**src/rtl/trisc_pkg.sv**
```systemverilog
// Shared arbiter definitions: FSM state constants, owner encoding, counter width.
package trisc_pkg;

  typedef logic [1:0] arb_state_t;

  // state | meaning
  // IDLE  | no grant in the previous cycle
  // CPU   | previous cycle granted the CPU port
  // HOST  | previous cycle granted the host port
  localparam arb_state_t ST_IDLE = 2'd0;
  localparam arb_state_t ST_CPU  = 2'd1;
  localparam arb_state_t ST_HOST = 2'd2;

  typedef enum logic [1:0] {
    OWN_NONE = 2'd0,
    OWN_CPU  = 2'd1,
    OWN_HOST = 2'd2
  } owner_e;

  localparam int CNT_W = 4;

  function automatic owner_e state_owner(input arb_state_t st);
    case (st)
      ST_CPU:  return OWN_CPU;
      ST_HOST: return OWN_HOST;
      default: return OWN_NONE;
    endcase
  endfunction

endpackage

```
**src/rtl/dmem_arbiter.sv**
```systemverilog
// Two-port (CPU / host) arbiter in front of a single-port synchronous data RAM.
// Define DMEM_ARB_FAIR_EN to add the host starvation limit; default is pure CPU priority.
module dmem_arbiter
  import trisc_pkg::*;
#(
  parameter int WA         = 7,
  parameter int WD         = 7,
  parameter int STARVE_LIM = 4
) (
  input  logic        clk,
  input  logic        reset,
  input  logic        cpu_req,
  input  logic        cpu_we,
  input  logic [WA:0] cpu_addr,
  input  logic [WD:0] cpu_wdata,
  input  logic        host_req,
  input  logic        host_we,
  input  logic [WA:0] host_addr,
  input  logic [WD:0] host_wdata,
  output logic        cpu_gnt,
  output logic        host_gnt,
  output logic        cpu_rvalid,
  output logic        host_rvalid,
  output logic [WD:0] cpu_rdata,
  output logic [WD:0] host_rdata,
  output logic [WA:0] mem_addr,
  output logic [WD:0] mem_wdata,
  output logic        mem_we,
  input  logic [WD:0] mem_rdata,
  output logic        cpu_stall
);

  if (STARVE_LIM < 1 || STARVE_LIM > (1 << CNT_W) - 1) begin : g_bad_lim
    $error("dmem_arbiter: STARVE_LIM out of range");
  end

  arb_state_t  state_q, state_d;
  logic        rd_pend_q;
  logic [WA:0] addr_q;
  logic [WD:0] cpu_rdata_q, host_rdata_q;
  logic        host_win;
  owner_e      owner;

`ifdef DMEM_ARB_FAIR_EN
  logic [CNT_W-1:0] starve_cnt_q;

  // At the limit the host takes this cycle even against a CPU request.
  assign host_win = host_req && (!cpu_req || starve_cnt_q == CNT_W'(STARVE_LIM));

  always_ff @(posedge clk or posedge reset) begin
    if (reset) begin
      starve_cnt_q <= '0;
    end else if (host_gnt) begin
      starve_cnt_q <= '0;
    end else if (host_req && starve_cnt_q != '1) begin
      starve_cnt_q <= starve_cnt_q + 1'b1;
    end
  end
`else
  assign host_win = host_req && !cpu_req;
`endif

  assign host_gnt  = !reset && host_win;
  assign cpu_gnt   = !reset && cpu_req && !host_win;
  assign cpu_stall = cpu_req && !cpu_gnt;

  always_comb begin
    mem_addr  = addr_q;
    mem_wdata = '0;
    mem_we    = 1'b0;
    state_d   = ST_IDLE;
    if (cpu_gnt) begin
      mem_addr  = cpu_addr;
      mem_wdata = cpu_wdata;
      mem_we    = cpu_we;
      state_d   = ST_CPU;
    end else if (host_gnt) begin
      mem_addr  = host_addr;
      mem_wdata = host_wdata;
      mem_we    = host_we;
      state_d   = ST_HOST;
    end
  end

  // The state names the previous owner, so it also routes the returning read.
  assign owner       = state_owner(state_q);
  assign cpu_rvalid  = rd_pend_q && owner == OWN_CPU;
  assign host_rvalid = rd_pend_q && owner == OWN_HOST;
  assign cpu_rdata   = cpu_rvalid  ? mem_rdata : cpu_rdata_q;
  assign host_rdata  = host_rvalid ? mem_rdata : host_rdata_q;

  always_ff @(posedge clk or posedge reset) begin
    if (reset) begin
      state_q      <= ST_IDLE;
      rd_pend_q    <= 1'b0;
      addr_q       <= '0;
      cpu_rdata_q  <= '0;
      host_rdata_q <= '0;
    end else begin
      state_q   <= state_d;
      rd_pend_q <= (cpu_gnt || host_gnt) && !mem_we;
      addr_q    <= mem_addr;
      if (cpu_rvalid)  cpu_rdata_q  <= mem_rdata;
      if (host_rvalid) host_rdata_q <= mem_rdata;
    end
  end

endmodule

```
**config.mk**
```make
export PLATFORM = ihp-sg13g2
export DESIGN_NAME = dmem_arbiter
export DESIGN_NICKNAME = d
export VERILOG_FILES = /design/src/rtl/trisc_pkg.sv /design/src/rtl/dmem_arbiter.sv
export SDC_FILE = /design/constraint.sdc
export NUM_CORES = 1
export LEC_CHECK = 0
export ABC_AREA = 1
export BUFFER_PORTS_ARGS = -buffer_cell sg13g2_buf_4
export CORE_MARGIN = 20
export CORE_UTILIZATION = 40
export CTS_CLUSTER_DIAMETER = 200
export DETAILED_ROUTE_END_ITERATION = 10
export PLACE_DENSITY_LB_ADDON = 0.12
export SYNTH_ARGS = -nofsm -noshare
export SYNTH_HDL_FRONTEND = slang
export SYNTH_SLANG_ARGS = --single-unit
```
**constraint.sdc**
```tcl
create_clock -name clk -period 0.8 [get_ports clk]
set_input_delay 0.12 -clock clk [delete_from_list [all_inputs] [get_ports clk]]
set_output_delay 0.12 -clock clk [all_outputs]
set_load 0.01 [all_outputs]
```
**ihp-sg13g2_excerpts/config.mk**
```make
# Excerpt of ihp-sg13g2/config.mk
# A value set with ?= is a default, which the design's own settings replace.
export DONT_USE_CELLS += \
sg13g2_lgcp_1 \
sg13g2_sighold \
sg13g2_slgcp_1 \
sg13g2_dfrbp_2
export MIN_ROUTING_LAYER    ?= Metal2
export MAX_ROUTING_LAYER    ?= Metal5
```
**ihp-sg13g2_excerpts/tech.lef**
```lef
# Excerpt of ihp-sg13g2/lef/sg13g2_tech.lef
LAYER Metal1
  TYPE ROUTING ;
  DIRECTION HORIZONTAL ;
  PITCH 0.42 ;
  WIDTH 0.16 ;
END Metal1
LAYER Metal2
  TYPE ROUTING ;
  DIRECTION VERTICAL ;
  PITCH 0.48 ;
  WIDTH 0.20 ;
END Metal2
LAYER Metal3
  TYPE ROUTING ;
  DIRECTION HORIZONTAL ;
  PITCH 0.42 ;
  WIDTH 0.20 ;
END Metal3
LAYER Metal4
  TYPE ROUTING ;
  DIRECTION VERTICAL ;
  PITCH 0.48 ;
  WIDTH 0.20 ;
END Metal4
LAYER Metal5
  TYPE ROUTING ;
  DIRECTION HORIZONTAL ;
  PITCH 0.42 ;
  WIDTH 0.20 ;
END Metal5
# Excerpt of ihp-sg13g2/lef/sg13g2_stdcell.lef
SITE CoreSite
  CLASS CORE ;
  SIZE 0.48 BY 3.78 ;
END CoreSite
```
**ihp-sg13g2_excerpts/setRC.tcl**
```tcl
# Excerpt of ihp-sg13g2/setRC.tcl
# kohm/um and pF/um, for estimates until the routed wires are extracted.
set_layer_rc -layer Metal2 -resistance 2.53519E-03 -capacitance 1.69121E-04
set_layer_rc -layer Metal3 -resistance 1.54329E-03 -capacitance 1.82832E-04
set_layer_rc -layer Metal4 -resistance 6.31424E-04 -capacitance 1.66454E-04
set_layer_rc -layer Metal5 -resistance 6.84051E-04 -capacitance 8.57431E-05
set_wire_rc -signal -resistance 2.07259E-03 -capacitance 1.73072E-04
set_wire_rc -clock -resistance 2.48603E-03 -capacitance 1.44812E-04
```
**ihp-sg13g2_excerpts/cells.lib**
```liberty
/* Excerpt of the cell library that the flow read, with its values unchanged. Cells: for some kinds
   of gate, the type with the most instances after synthesis of run 1. Some cells of the worst setup
   path after layout of run 1 are included. Delay tables are given for some arcs of that path. The
   other tables are samples, cut to their first index points. Other cells, attributes and tables are
   omitted. */
/* ihp-sg13g2/lib/sg13g2_stdcell_typ_1p20V_25C.lib */
library (sg13g2_stdcell_typ_1p20V_25C) {
  delay_model : table_lookup;
  capacitive_load_unit (1,pf);
  leakage_power_unit : "1pW";
  time_unit : "1ns";
  voltage_unit : "1V";
  nom_temperature : 25;
  nom_voltage : 1.2;
  operating_conditions (sg13g2_stdcell_typ_1p20V_25C) {
    process : 1;
    temperature : 25;
    voltage : 1.2;
  }
  lu_table_template (TIMING_DELAY_7x7ds1) {
    variable_1 : input_net_transition;
    variable_2 : total_output_net_capacitance;
  }
  power_lut_template (passive_POWER_7x1ds1) {
    variable_1 : input_transition_time;
  }
  cell (sg13g2_buf_2) {
    area : 9.072;
    cell_leakage_power : 181.545;
    pin (X) {
      direction : "output";
      function : "A";
    }
    pin (A) {
      direction : "input";
      capacitance : 0.00261926;
    }
  }
  cell (sg13g2_buf_4) {
    area : 14.5152;
    pin (X) {
      direction : "output";
      function : "A";
      timing () {
        related_pin : "A";
        timing_sense : positive_unate;
        timing_type : combinational;
        cell_fall (TIMING_DELAY_7x7ds1) {
          index_1 ("0.0186, 0.0966, 0.174, 0.3294, 0.6408, 1.263, 2.5074");
          index_2 ("0.001, 0.0936, 0.156, 0.2592, 0.432, 0.72, 1.2");
          values ( \
            "0.0624446, 0.126646, 0.162059, 0.219971, 0.3164, 0.47678, 0.744084", \
            "0.0998451, 0.165055, 0.200625, 0.258456, 0.354944, 0.515315, 0.782426", \
            "0.124525, 0.191821, 0.227359, 0.285247, 0.381483, 0.541902, 0.809068", \
            "0.159644, 0.231784, 0.267445, 0.325087, 0.421314, 0.581694, 0.848629", \
            "0.206049, 0.287523, 0.324136, 0.381138, 0.476863, 0.636349, 0.903047", \
            "0.260422, 0.356317, 0.393672, 0.451581, 0.546171, 0.704788, 0.970741", \
            "0.316414, 0.433542, 0.476436, 0.536923, 0.632485, 0.792146, 1.05667" \
          );
        }
      }
    }
    pin (A) {
      direction : "input";
      capacitance : 0.00370215;
    }
  }
  cell (sg13g2_dfrbpq_1) {
    area : 48.9888;
    cell_leakage_power : 510.516;
    pin (Q) {
      direction : "output";
      function : "IQ";
    }
    pin (CLK) {
      direction : "input";
      capacitance : 0.00276968;
      internal_power () {
        rise_power (passive_POWER_7x1ds1) {
          index_1 ("0.0186, 0.0966, 0.174");
          values ( \
            "0.0110468, 0.0106605, 0.0106869" \
          );
        }
      }
    }
    pin (D) {
      direction : "input";
      capacitance : 0.00141962;
    }
    pin (RESET_B) {
      direction : "input";
      capacitance : 0.00508666;
    }
    ff (IQ,IQN) {
      clear : "RESET_B'";
      clocked_on : "CLK";
      next_state : "D";
    }
  }
  cell (sg13g2_inv_1) {
    area : 5.4432;
    cell_leakage_power : 63.0032;
    pin (Y) {
      direction : "output";
      function : "!(A)";
      timing () {
        related_pin : "A";
        timing_sense : negative_unate;
        timing_type : combinational;
        cell_rise (TIMING_DELAY_7x7ds1) {
          index_1 ("0.0186, 0.0966, 0.174, 0.3294, 0.6408, 1.263, 2.5074");
          index_2 ("0.001, 0.0234, 0.039, 0.0648, 0.108, 0.18, 0.3");
          values ( \
            "0.0205647, 0.0848969, 0.128137, 0.199515, 0.318905, 0.518173, 0.849492", \
            "0.0398334, 0.127379, 0.172342, 0.243951, 0.363448, 0.563548, 0.894211", \
            "0.0494593, 0.16103, 0.211237, 0.285953, 0.405855, 0.604919, 0.93662", \
            "0.06145, 0.213087, 0.276414, 0.363301, 0.491278, 0.693125, 1.02497", \
            "0.0755205, 0.288689, 0.374069, 0.487653, 0.64212, 0.86334, 1.20383", \
            "0.0904964, 0.386189, 0.508826, 0.663145, 0.869187, 1.1435, 1.52963", \
            "0.103076, 0.507299, 0.680755, 0.904929, 1.19043, 1.56201, 2.05537" \
          );
        }
      }
    }
    pin (A) {
      direction : "input";
      capacitance : 0.00286745;
    }
  }
  cell (sg13g2_nand2_1) {
    area : 7.2576;
    cell_leakage_power : 81.2456;
    pin (Y) {
      direction : "output";
      function : "!(A*B)";
    }
    pin (A) {
      direction : "input";
      capacitance : 0.00288593;
    }
    pin (B) {
      direction : "input";
      capacitance : 0.00297812;
    }
  }
  cell (sg13g2_o21ai_1) {
    area : 9.072;
    cell_leakage_power : 126.64;
    pin (Y) {
      direction : "output";
      function : "!((A1+A2)*B1)";
    }
    pin (A1) {
      direction : "input";
      capacitance : 0.00337155;
    }
    pin (A2) {
      direction : "input";
      capacitance : 0.0033406;
    }
    pin (B1) {
      direction : "input";
      capacitance : 0.00320963;
    }
  }
}
```
Use of the excerpt's cells after synthesis of run 1
{"cell": "nand2_1", "n": 33, "area_um2": 239.5}
{"cell": "dfrbpq_1", "n": 27, "area_um2": 1322.7}
{"cell": "o21ai_1", "n": 24, "area_um2": 217.7}
{"cell": "inv_1", "n": 22, "area_um2": 119.8}
{"cell": "buf_2", "n": 5, "area_um2": 45.4}
{"cell": "types not in the excerpt (10)", "n": 38, "area_um2": 362.9}
{"cell": "total", "n": 149, "area_um2": 2307.9}

Cell delays on the worst setup path of the routed design of run 1
With extracted wires. A load is pins plus wire; the timer also models wire resistance, so a delay can differ from the table's value at that load.
{"block": "layout_launch", "path_kind": "flip-flop to output port", "launch_clock_arrival_ns": 0.1953}
{"cell": "dfrbpq_1", "pins": "CLK to Q", "edge_in_out": "rise to fall", "wire_delay_in_ns": 0.0000, "input_transition_ns": 0.0478, "fanout": 2, "load_cap_pF": 0.0079, "cell_delay_ns": 0.1851}
{"cell": "inv_1", "pins": "A to Y", "edge_in_out": "fall to rise", "wire_delay_in_ns": 0.0001, "input_transition_ns": 0.0331, "fanout": 1, "load_cap_pF": 0.0037, "cell_delay_ns": 0.0324}
{"cell": "nand3_1", "pins": "A to Y", "edge_in_out": "rise to fall", "wire_delay_in_ns": 0.0000, "input_transition_ns": 0.0254, "fanout": 1, "load_cap_pF": 0.0049, "cell_delay_ns": 0.0698}
{"cell": "buf_4", "pins": "A to X", "edge_in_out": "fall to fall", "wire_delay_in_ns": 0.0000, "input_transition_ns": 0.0646, "fanout": 4, "load_cap_pF": 0.0316, "cell_delay_ns": 0.1058}
{"cell": "buf_8", "pins": "A to X", "edge_in_out": "fall to fall", "wire_delay_in_ns": 0.0002, "input_transition_ns": 0.0386, "fanout": 8, "load_cap_pF": 0.0489, "cell_delay_ns": 0.0891}
{"cell": "o21ai_1", "pins": "A2 to Y", "edge_in_out": "fall to rise", "wire_delay_in_ns": 0.0004, "input_transition_ns": 0.0331, "fanout": 2, "load_cap_pF": 0.0104, "cell_delay_ns": 0.1302}
{"cell": "buf_4", "pins": "A to X", "edge_in_out": "rise to rise", "wire_delay_in_ns": 0.0002, "input_transition_ns": 0.1334, "fanout": 1, "load_cap_pF": 0.0134, "cell_delay_ns": 0.1370}
{"block": "layout_capture", "t_arrival_ns": 0.9460, "t_required_ns": 0.6800, "path_slack_ns": -0.2660}

==> results of run 1 <==
## synthesized netlist by cell type
cell / n / area [um^2]
sg13g2_buf_2: 5 / 45.4
sg13g2_dfrbpq_1: 27 / 1320
sg13g2_inv_1: 22 / 120
sg13g2_inv_2: 1 / 7.26
sg13g2_inv_8: 1 / 18.1
sg13g2_nand2_1: 33 / 240
sg13g2_nand2_2: 2 / 21.8
sg13g2_nand3_1: 25 / 227
sg13g2_nand3b_1: 1 / 12.7
sg13g2_nor2_1: 1 / 7.26
sg13g2_nor2_2: 3 / 32.7
sg13g2_nor2b_1: 1 / 9.07
sg13g2_nor3_1: 2 / 18.1
sg13g2_o21ai_1: 24 / 218
sg13g2_or2_1: 1 / 9.07
## path summary, 6_finish.rpt
| path | endpoint | slack [ns] | depth (start not counted) |
|---|---|---|---|
| min reg2reg | host_rdata_q[3]$_DFF_PP0_ | 0.31 | 2 |
| max reg2reg | host_rdata_q[6]$_DFF_PP0_ | -0.24 | 10 |
| max | host_rdata[2] | -0.27 | 6 |
| max in group asynchronous | cpu_rdata_q[2]$_DFF_PP0_ | 0.08 | 6 |
| min in group asynchronous | addr_q[5]$_DFF_PP0_ | 0.35 | 5 |
| min | cpu_rdata_q[6]$_DFF_PP0_ | 0.14 | 3 |
## layout make-up
| cell class | instances | area (um^2) | area share (%) |
|---|---|---|---|
| Timing Repair Buffer | 146 | 1950 | 44.7 |
| Sequential cell | 27 | 1320 | 30.3 |
| Multi-Input combinational cell | 93 | 853 | 19.5 |
| Clock inverter | 1 | 5.44 | 0.125 |
| Inverter | 24 | 158 | 3.62 |
| Clock buffer | 5 | 72.6 | 1.66 |
## sequential cells by signal, indices dropped and copies added (netlist names)
name,count
addr_q,8
cpu_rdata_q,8
host_rdata_q,8
state_q,2
rd_pend_q,1
## repair_timing
| action | in CTS | in global routing |
|---|---|---|
| resized for setup | 15 | 26 |
| hold buffers | 0 | 0 |
| endpoints found under the hold margin | 0 | 0 |
| setup endpoints to repair | 37 | 50 |
| pin swaps | 9 | 22 |
| setup buffers | 21 | 19 |
## report_power, final
group,switching [uW],internal [uW],total (uW)
logic,438,626,1060
clock network,276,235,511
registers,54.9,2160,2210
total,769,3020,3790
## metal layers
metal	wire length, um	vias to the layer above
Metal5	0	-
Metal4	210	0
Metal3	2860	46
Metal2	4130	688
Metal1	-	796
## worst reg2reg max path, delay by kind of cell, from the launching register on
| family | cells | stage delay [ns] |
|---|---|---|
| and+or+nand+nor | 1 | 0.07 |
| buffers and inverters | 8 | 0.55 |
| DFF | 1 | 0.19 |
| AOI/OAI and AO/OA | 1 | 0.12 |
## through the flow
stage | setup TNS [ns] | hold WS, ns
after floorplan | 0 | 0.223
after global placement | -0.435 | 0.293
after detailed placement | -1.53 | 0.294
after CTS | -4.84 | 0.126
after global routing | -7.19 | 0.130
final | -4.86 | 0.138
## cell families (layout without fill, tap and decap cells)
kind of cell	count (synthesis)	in the layout	share of synthesized area [%]
buf+inv	29	176	8.25
simple gates	69	69	25.0
flops	27	27	57.3
compound gates	24	24	9.43
==> impl_metrics.ini, run 1 <==
[outcome]
status = finished, violations left
violations = negative setup slack

[clock_tree]
clk_pin_slew_ns = 0.05
ctsRootBufferMaster = sg13g2_buf_4
max-clock-path-buffers = 2
cts_made_buffers = 5
htree_levels = 2
cts_tree = built
cts.sinks = 27
clock_latency_late_sink_ns = 0.20

[global_route]
grtUsagemetal4_pct = 0
global_route.usage.metal3_pct = 10.2
use_metal2_pct = 19.7
first_global_vias = 1544
antenna_found_initial = 0
grt_max_degree = 9
global_route.usage.total_pct = 7.15
grt_most_used_layer = Metal2
globalRouteOverflowTotal = 0
wire_length_of_the_first_global_routing_pass_um = 10600

[detailed_routing]
drt_pre_antenna_iters = 4
drt_first_iter_violations = 92
number_of_vias_after_detailed_routing = 1530
antenna_left = 0
via_per_inst = 5.17
finalWirelength_um = 7190
per_cell_routed_wire_length_um = 24.3
drc = 0

[pwr]
leakagePower_uw = 0.116
power.total_uw = 3790
power_density_nw_per_um2 = 867
vdd_ir_drop_max_mv = 9.08

[sta]
fin_ws_ns = -0.266
timing.final.crit_period_ns = 1.07
maxClockFrequency_mhz = 938
drv_fanout = 0
final_hold_viol_count = 0
finalSetupViolations = 27
final.period_utilization_pct = 133
worst_slew_pin_slew_ns = 0.220
slew-limit-headroom_pct = 91.2
grt_setup_unrepaired = true
timing_max_transition_violations_final = 0
worst_clock_skew_ns = 0.00183

[floorplan]
die_height_um = 116
taps = 0
core_region_area_um2 = 5410
die_width_um = 116
initial_util_pct = 42.6
core.rowCount = 19
floorplan.io_pins = 84
design.die.area_um2 = 13400

[finish]
layout.cells.most_common_list = sg13g2_buf_4 (87), sg13g2_buf_1 (40), sg13g2_dfrbpq_1 (27), sg13g2_nand3_1 (25), sg13g2_o21ai_1 (24)
finalNonFillerCells = 296
final_util_pct = 80.6
n_antenna_cell = 0
net_total_in_the_final_layout = 343
layout.cells.most_common = sg13g2_buf_4
areaGrowthSynthToFinish_pct = 89.1
fillers = 213
final_cell_area_um2 = 4360
post_route_cells_drive_above_1_share_pct = 45.9

[logic_synthesis]
synth_nets = 195
ys_seq_area_share_pct = 57.3
ys_warn_count = 1
synth_area_um2 = 2310
postSynthRegisterBits = 27
post_synth_num_cell_types = 15
avgSynthCellArea_um2 = 15.5
syn_inst = 149

[worst_setup_path]
timing.critical_path.to_type = primary output
worst-endpoint-arrival_ns = 0.95
r2r-start = state_q[0]$_DFF_PP0_
worst-endpoint-required_ns = 0.68
path_max_fanout = 8
startpoint_type = flip-flop
critPathTopFamily = buffers and inverters
crit_path_frequent_cell = sg13g2_buf_4
critical_path.slowest_cell = sg13g2_dfrbpq_1
timing.critical_path.from = state_q[0]$_DFF_PP0_
slowest_delay_ns = 0.19
timing.setup.critical_path_class = reg2out
crit_path_cell_trace = inv_1 > nand3_1 > buf_4 > buf_8 > o21ai_1 > buf_4
worstPathBufferInverterCount = 4

[placement]
gp_congestion = 0.560
placement.cell_area_um2 = 3790
placement.setup.worst_slack_ns = -0.108
numPortBuffers = 83
dpl.cell_count = 255
dpl.hpwl_um = 5650

[min_path]
worst_hold_startpoint = mem_rdata[6]
holdCritPathClass = in2reg

[run]
maxCapViolCount = 0
No activity file was read; power rests on OpenSTA's default activity.
==> run 2: changes to the inputs <==
--- a/config.mk
+++ b/config.mk
@@ -12,6 +12,7 @@
 export CTS_CLUSTER_DIAMETER = 200
 export DETAILED_ROUTE_END_ITERATION = 10
 export PLACE_DENSITY_LB_ADDON = 0.12
+export SKIP_CTS_REPAIR_TIMING = 1
 export SYNTH_ARGS = -nofsm -noshare
 export SYNTH_HDL_FRONTEND = slang
 export SYNTH_SLANG_ARGS = --single-unit
==> run 2 against run 1 <==
The flow still finishes with violations (negative setup slack); sequential share of layout area increased by 0.96 points; register-to-register slack improved by 0.12 ns; worst setup slack got worse by 0.0060 ns; flip-flop and latch count unchanged; utilization decreased by 2.5 points; critical endpoint is now cpu_rdata[3]; largest power group unchanged; highest routed layer unchanged.
==> impl_metrics.ini, run 2 (same netlist as run 1, synthesis figures left out) <==
[clock_tree]
cts_tree = built
cts_made_buffers = 5
ctsRootBufferMaster = sg13g2_buf_4
max-clock-path-buffers = 2
cts.sinks = 27
clk_pin_slew_ns = 0.05
clock_latency_late_sink_ns = 0.20
htree_levels = 2

[detailed_routing]
antenna_left = 0
drc = 0
drt_first_iter_violations = 69
finalWirelength_um = 6950
per_cell_routed_wire_length_um = 24.4
number_of_vias_after_detailed_routing = 1417
drt_pre_antenna_iters = 4
via_per_inst = 4.97

[worst_setup_path]
crit_path_cell_trace = nand3b_1 > buf_4 > o21ai_1 > buf_4
worst-endpoint-required_ns = 0.68
worstRegToRegCells = 8
crit_path_frequent_cell = sg13g2_buf_4
r2r-start = state_q[0]$_DFF_PP0_
timing.critical_path.to_type = primary output
slowest_delay_ns = 0.18
timing.setup.critical_path_class = reg2out
critical_path.slowest_cell = sg13g2_dfrbpq_1
startpoint_type = flip-flop
worstPathBufferInverterCount = 2
rrSetupSlack_ns = -0.12
worst-endpoint-arrival_ns = 0.95
critPathTopFamily = buffers and inverters
timing.critical_path.from = state_q[1]$_DFF_PP0_
worstReg2RegEnd = host_rdata_q[6]$_DFF_PP0_
path_max_fanout = 8

[placement]
placement.setup.worst_slack_ns = -0.108
gp_congestion = 0.560
numPortBuffers = 83
dpl.hpwl_um = 5650

[sta]
drv_fanout = 0
slew-limit-headroom_pct = 91.0
final_hold_viol_count = 0
finalSetupViolations = 29
grt_setup_unrepaired = true
timing_max_transition_violations_final = 0
worst_slew_pin_slew_ns = 0.225
timing.final.crit_period_ns = 1.07
fin_ws_ns = -0.272
final.period_utilization_pct = 134
maxClockFrequency_mhz = 933
worst_clock_skew_ns = 0.00240
smallest_hold_slack_ns = 0.127

[finish]
layout.cells.most_common_list = sg13g2_buf_4 (88), sg13g2_buf_1 (33), sg13g2_dfrbpq_1 (27), sg13g2_nand3_1 (25), sg13g2_nand2_1 (25)
net_total_in_the_final_layout = 332
areaGrowthSynthToFinish_pct = 83.3
post_route_cells_drive_above_1_share_pct = 44.2
n_antenna_cell = 0
layout.cells.most_common = sg13g2_buf_4
largest_registers = addr_q x8, cpu_rdata_q x8, host_rdata_q x8

[pwr]
p_clk_share_pct = 13.8
leakagePower_uw = 0.122
power.net_switching_uw = 746
vdd_ir_drop_max_mv = 8.76
power.total_uw = 3720
combinationalPowerShare_pct = 27.0
netSwitchingFraction_pct = 20.1
power_density_nw_per_um2 = 879
internal_pwr_total_uw = 2970
sequentialPowerShare_pct = 59.2

[floorplan]
floorplan.io_pins = 84
core.rowCount = 19
die_height_um = 116
die_width_um = 116
taps = 0
initial_util_pct = 42.6
design.die.area_um2 = 13400
core_region_area_um2 = 5410

[min_path]
holdCritPathClass = in2reg
worstHoldPathCells = 3
worst_hold_startpoint = cpu_req
min_delay_worst_endpoint = state_q[1]$_DFF_PP0_

[global_route]
global_route.usage.total_pct = 6.82
globalRouteOverflowTotal = 0
grt_max_degree = 9
wire_length_of_the_first_global_routing_pass_um = 10000
first_global_vias = 1454
antenna_found_initial = 0

[run]
maxCapViolCount = 0

[outcome]
status = finished, violations left
violations = negative setup slack
-- run 2: cell count changes in the layout (fill, tap and decap cells not counted), sizes merged --
cell,delta
buf,-11
-- run 2: per-stage QoR --
step,instances,util [%],setup TNS (ns),area [um^2]
after floorplan,149,-,0,2310
after global placement,255,70.0,-0.435,3790
after detailed placement,255,70.0,-1.53,3790
after CTS,261,71.4,-5.31,3870
after global routing,285,78.1,-6.30,4230
final,285,78.1,-4.32,4230
-- run 2: worst register-to-register path, stage delays in order, from the launching register on --
cell,delay [ns]
sg13g2_dfrbpq_1,0.18
sg13g2_inv_1,0.03
sg13g2_nand3_1,0.08
sg13g2_buf_4,0.11
sg13g2_buf_8,0.08
sg13g2_o21ai_1,0.13
sg13g2_buf_1,0.10
sg13g2_buf_1,0.06
sg13g2_buf_1,0.05
-- run 2: final cells by class --
| type | count | area [um^2] |
|---|---|---|
| repair buffers | 135 | 1840 |
| clock inverters | 1 | 5.44 |
| fillers | 221 | 1180 |
| clock buffers | 5 | 72.6 |
| multi-input cells | 93 | 835 |
| flip-flops and latches | 27 | 1320 |
| inverters | 24 | 152 |
-- run 2: routing by layer --
| metal | routed length (um) | GRT usage [%] | up-vias | part of all wire [%] |
|---|---|---|---|---|
| Metal5 | 0 | 0 | - | 0 |
| Metal4 | 121 | 0 | 0 | 1.7 |
| Metal3 | 2790 | 9.83 | 18 | 40 |
| Metal2 | 4050 | 18.6 | 628 | 58 |
| Metal1 | - | - | 771 | - |
-- run 2: power by group through the flow --
stage | combinational (uW) | sequential, uW | clock (uW)
after global routing | 1090 | 2210 | 567
after detailed placement | 922 | 2230 | 0
after global placement | 895 | 2220 | 0
final | 1000 | 2200 | 513
after CTS | 927 | 2200 | 531
after floorplan | 298 | 2210 | 0
-- run 2: worst max path at each step --
stage,end,depth (start not counted)
3_5_place_dp,mem_wdata[5],8
4_1_cts,host_rdata[7],5
2_1_floorplan,cpu_rdata_q[0]$_DFF_PP0_,4
3_3_place_gp,mem_wdata[4],8
5_1_grt,cpu_rdata[3],4
6_report,cpu_rdata[3],4
==> run 3: changes to the inputs <==
--- a/config.mk
+++ b/config.mk
@@ -5,7 +5,6 @@
 export SDC_FILE = /design/constraint.sdc
 export NUM_CORES = 1
 export LEC_CHECK = 0
-export ABC_AREA = 1
 export BUFFER_PORTS_ARGS = -buffer_cell sg13g2_buf_4
 export CORE_MARGIN = 20
 export CORE_UTILIZATION = 40
==> run 3 against run 2 <==
The run still ends with negative setup slack unresolved; worst setup slack improved by 0.042 ns; cell area decreased by 4.4%; synthesized cell count fell by 22%; register-to-register slack gained 0.09 ns; clock power fell by 1%; final cell count fell by 19%; utilization decreased by 4.4 points; via count is 12% lower; wire length shrank 3.4%; combinational power up 4%; sequential power is essentially flat; non-clock buffer count fell by 18.
==> impl_metrics.ini, run 3 <==
[clock_tree]
ctsRootBufferMaster = sg13g2_buf_4
htree_levels = 2
cts.sinks = 27
cts_made_buffers = 5
max-clock-path-buffers = 2
cts_tree = built
clk_pin_slew_ns = 0.05
clock_latency_late_sink_ns = 0.19

[detailed_routing]
drt_pre_antenna_iters = 4
finalWirelength_um = 6720
via_per_inst = 5.43
wl_metal4_um = 12
number_of_vias_after_detailed_routing = 1250
per_cell_routed_wire_length_um = 29.2
antenna_left = 0
drt_first_iter_violations = 28
drc = 0
detail_route.wirelength.metal2_um = 3920
metal3RoutedLength_um = 2790

[logic_synthesis]
avgSynthCellArea_um2 = 20.4
synth_nets = 162
ys_seq_area_share_pct = 56.0
synthDominantAreaCellType = sg13g2_dfrbpq_1
post_synth_num_cell_types = 19
syn_inst = 116
postSynthRegisterBits = 27
synth_area_um2 = 2360
synth.most_common_cell = sg13g2_dfrbpq_1
ys_warn_count = 1
synth_ff_type = sg13g2_dfrbpq_1
ranking_of_synthesized_cells_by_instance_count = sg13g2_dfrbpq_1 (27), sg13g2_a22oi_1 (25), sg13g2_mux2_1 (16)
largest_cells_by_area_after_synthesis = sg13g2_dfrbpq_1 (56%), sg13g2_mux2_1 (12%), sg13g2_a22oi_1 (11%), sg13g2_nor2b_1 (3.5%), sg13g2_nor2_1 (2.8%)
post-synth-top-area-fraction_pct = 56.0

[pwr]
power_density_nw_per_um2 = 926
p_clk_share_pct = 13.5
vdd_ir_drop_max_mv = 3.91
combinationalPowerShare_pct = 27.7
power.total_uw = 3740
internal_pwr_total_uw = 3040
netSwitchingFraction_pct = 18.8
power.net_switching_uw = 704
leakagePower_uw = 0.139
sequentialPowerShare_pct = 58.8

[placement]
dpl.hpwl_um = 5450
dpl.cell_count = 211
numPortBuffers = 83
gp_congestion = 0.542
placement.setup.worst_slack_ns = -0.0356
placement.cell_area_um2 = 3640

[sta]
finalSetupViolations = 22
timing.final.crit_period_ns = 1.03
final_hold_viol_count = 0
maxClockFrequency_mhz = 971
worst_clock_skew_ns = 0.00486
final.period_utilization_pct = 129
fin_ws_ns = -0.230
drv_fanout = 0
slew-limit-headroom_pct = 93.5
grt_setup_unrepaired = true
timing_max_transition_violations_final = 0
worst_slew_pin_slew_ns = 0.164

[floorplan]
initial_util_pct = 43.1
die_width_um = 117
die_height_um = 117
design.die.area_um2 = 13700
core.rowCount = 19
floorplan.io_pins = 84
core_region_area_um2 = 5480
taps = 0

[finish]
post_route_cells_drive_above_1_share_pct = 51.3
final_util_pct = 73.8
areaGrowthSynthToFinish_pct = 71.2
final-seq-area_um2 = 1330
largest_registers = addr_q x8, cpu_rdata_q x8, host_rdata_q x8
fillers = 223
area_taken_by_multi_input_logic_gates_um2 = 880
net_total_in_the_final_layout = 277
n_antenna_cell = 0
final_cell_area_um2 = 4040
layout.cells.most_common_list = sg13g2_buf_4 (79), sg13g2_a22oi_1 (25), sg13g2_dfrbpq_1 (22), sg13g2_buf_8 (18), sg13g2_buf_1 (18)
finalNonFillerCells = 230
layout.cells.most_common = sg13g2_buf_4

[worst_setup_path]
worst-endpoint-arrival_ns = 0.91
startpoint_type = flip-flop
timing.setup.critical_path_class = reg2out
worst-endpoint-required_ns = 0.68
timing.critical_path.to_type = primary output
path_max_fanout = 8

[outcome]
violations = negative setup slack
status = finished, violations left

[global_route]
wire_length_of_the_first_global_routing_pass_um = 10000
globalRouteOverflowTotal = 0
grt_max_degree = 9
first_global_vias = 1359
global_route.usage.total_pct = 6.69
antenna_found_initial = 0

[run]
maxCapViolCount = 0

[min_path]
holdCritPathClass = in2reg
-- run 3: worst paths after layout --
check,start,end,slack [ns],depth (start not counted)
worst max register to register,state_q[0]$_DFF_PP0_,host_rdata_q[2]$_DFF_PP0_,-0.03,4
worst min register to register,host_rdata_q[3]$_DFF_PP0_,host_rdata_q[3]$_DFF_PP0_,0.33,1
min in group asynchronous,reset,addr_q[5]$_DFF_PP0_,0.36,3
worst max-delay path,state_q[0]$_DFF_PP0_,host_rdata[0],-0.23,4
worst min-delay path,mem_rdata[3],host_rdata_q[3]$_DFF_PP0_,0.14,2
max in group asynchronous,reset,addr_q[4]$_DFF_PP0_,0.32,4
-- run 3: metrics by stage --
step	hold WS [ns]	TNS, ns
5_1_grt	0.128	-5.17
3_5_place_dp	0.319	-0.524
4_1_cts	0.136	-4.08
3_3_place_gp	0.315	-0.110
6_report	0.139	-3.60
2_1_floorplan	0.233	0
-- run 3: worst max-delay path, cell delays in order (launching register included) --
cell and delay (ns):
sg13g2_dfrbpq_1 0.18, sg13g2_nand3b_1 0.15, sg13g2_buf_8 0.13, sg13g2_mux2_1 0.15, sg13g2_buf_4 0.10
-- run 3: layout make-up --
class                   count  share of cell area, %
clock inverters             1                  0.135
flip-flops and latches     27                   32.9
inverters                   4                  0.628
repair buffers            117                   42.8
multi-input cells          76                   21.8
clock buffers               5                   1.79
-- run 3: cell families (layout without fill, tap and decap cells) --
kind of cell | count (synthesis) | in the layout | share of synthesized area [%]
AOI/OAI and AO/OA | 26 | 26 | 11.9
buffers and inverters | 13 | 127 | 7.53
DFF | 27 | 27 | 56.0
muxes | 16 | 16 | 12.3
and+or+nand+nor | 34 | 34 | 12.3
-- run 3: metal layers --
layer	track usage, %	share of wire [%]	vias to the layer above
Metal5	0	0	-
Metal1	-	-	661
Metal4	0	0.18	0
Metal3	10.0	41	6
Metal2	17.8	58	583
-- run 3: power groups by stage --
stage               Sequential [uW]  Combinational [uW]  Clock (uW)
detailed placement             2210                 891           0
global route                   2210                1110         568
floorplan                      2190                 343           0
finish                         2200                1040         507
CTS                            2190                 894         521
global placement               2200                 866           0
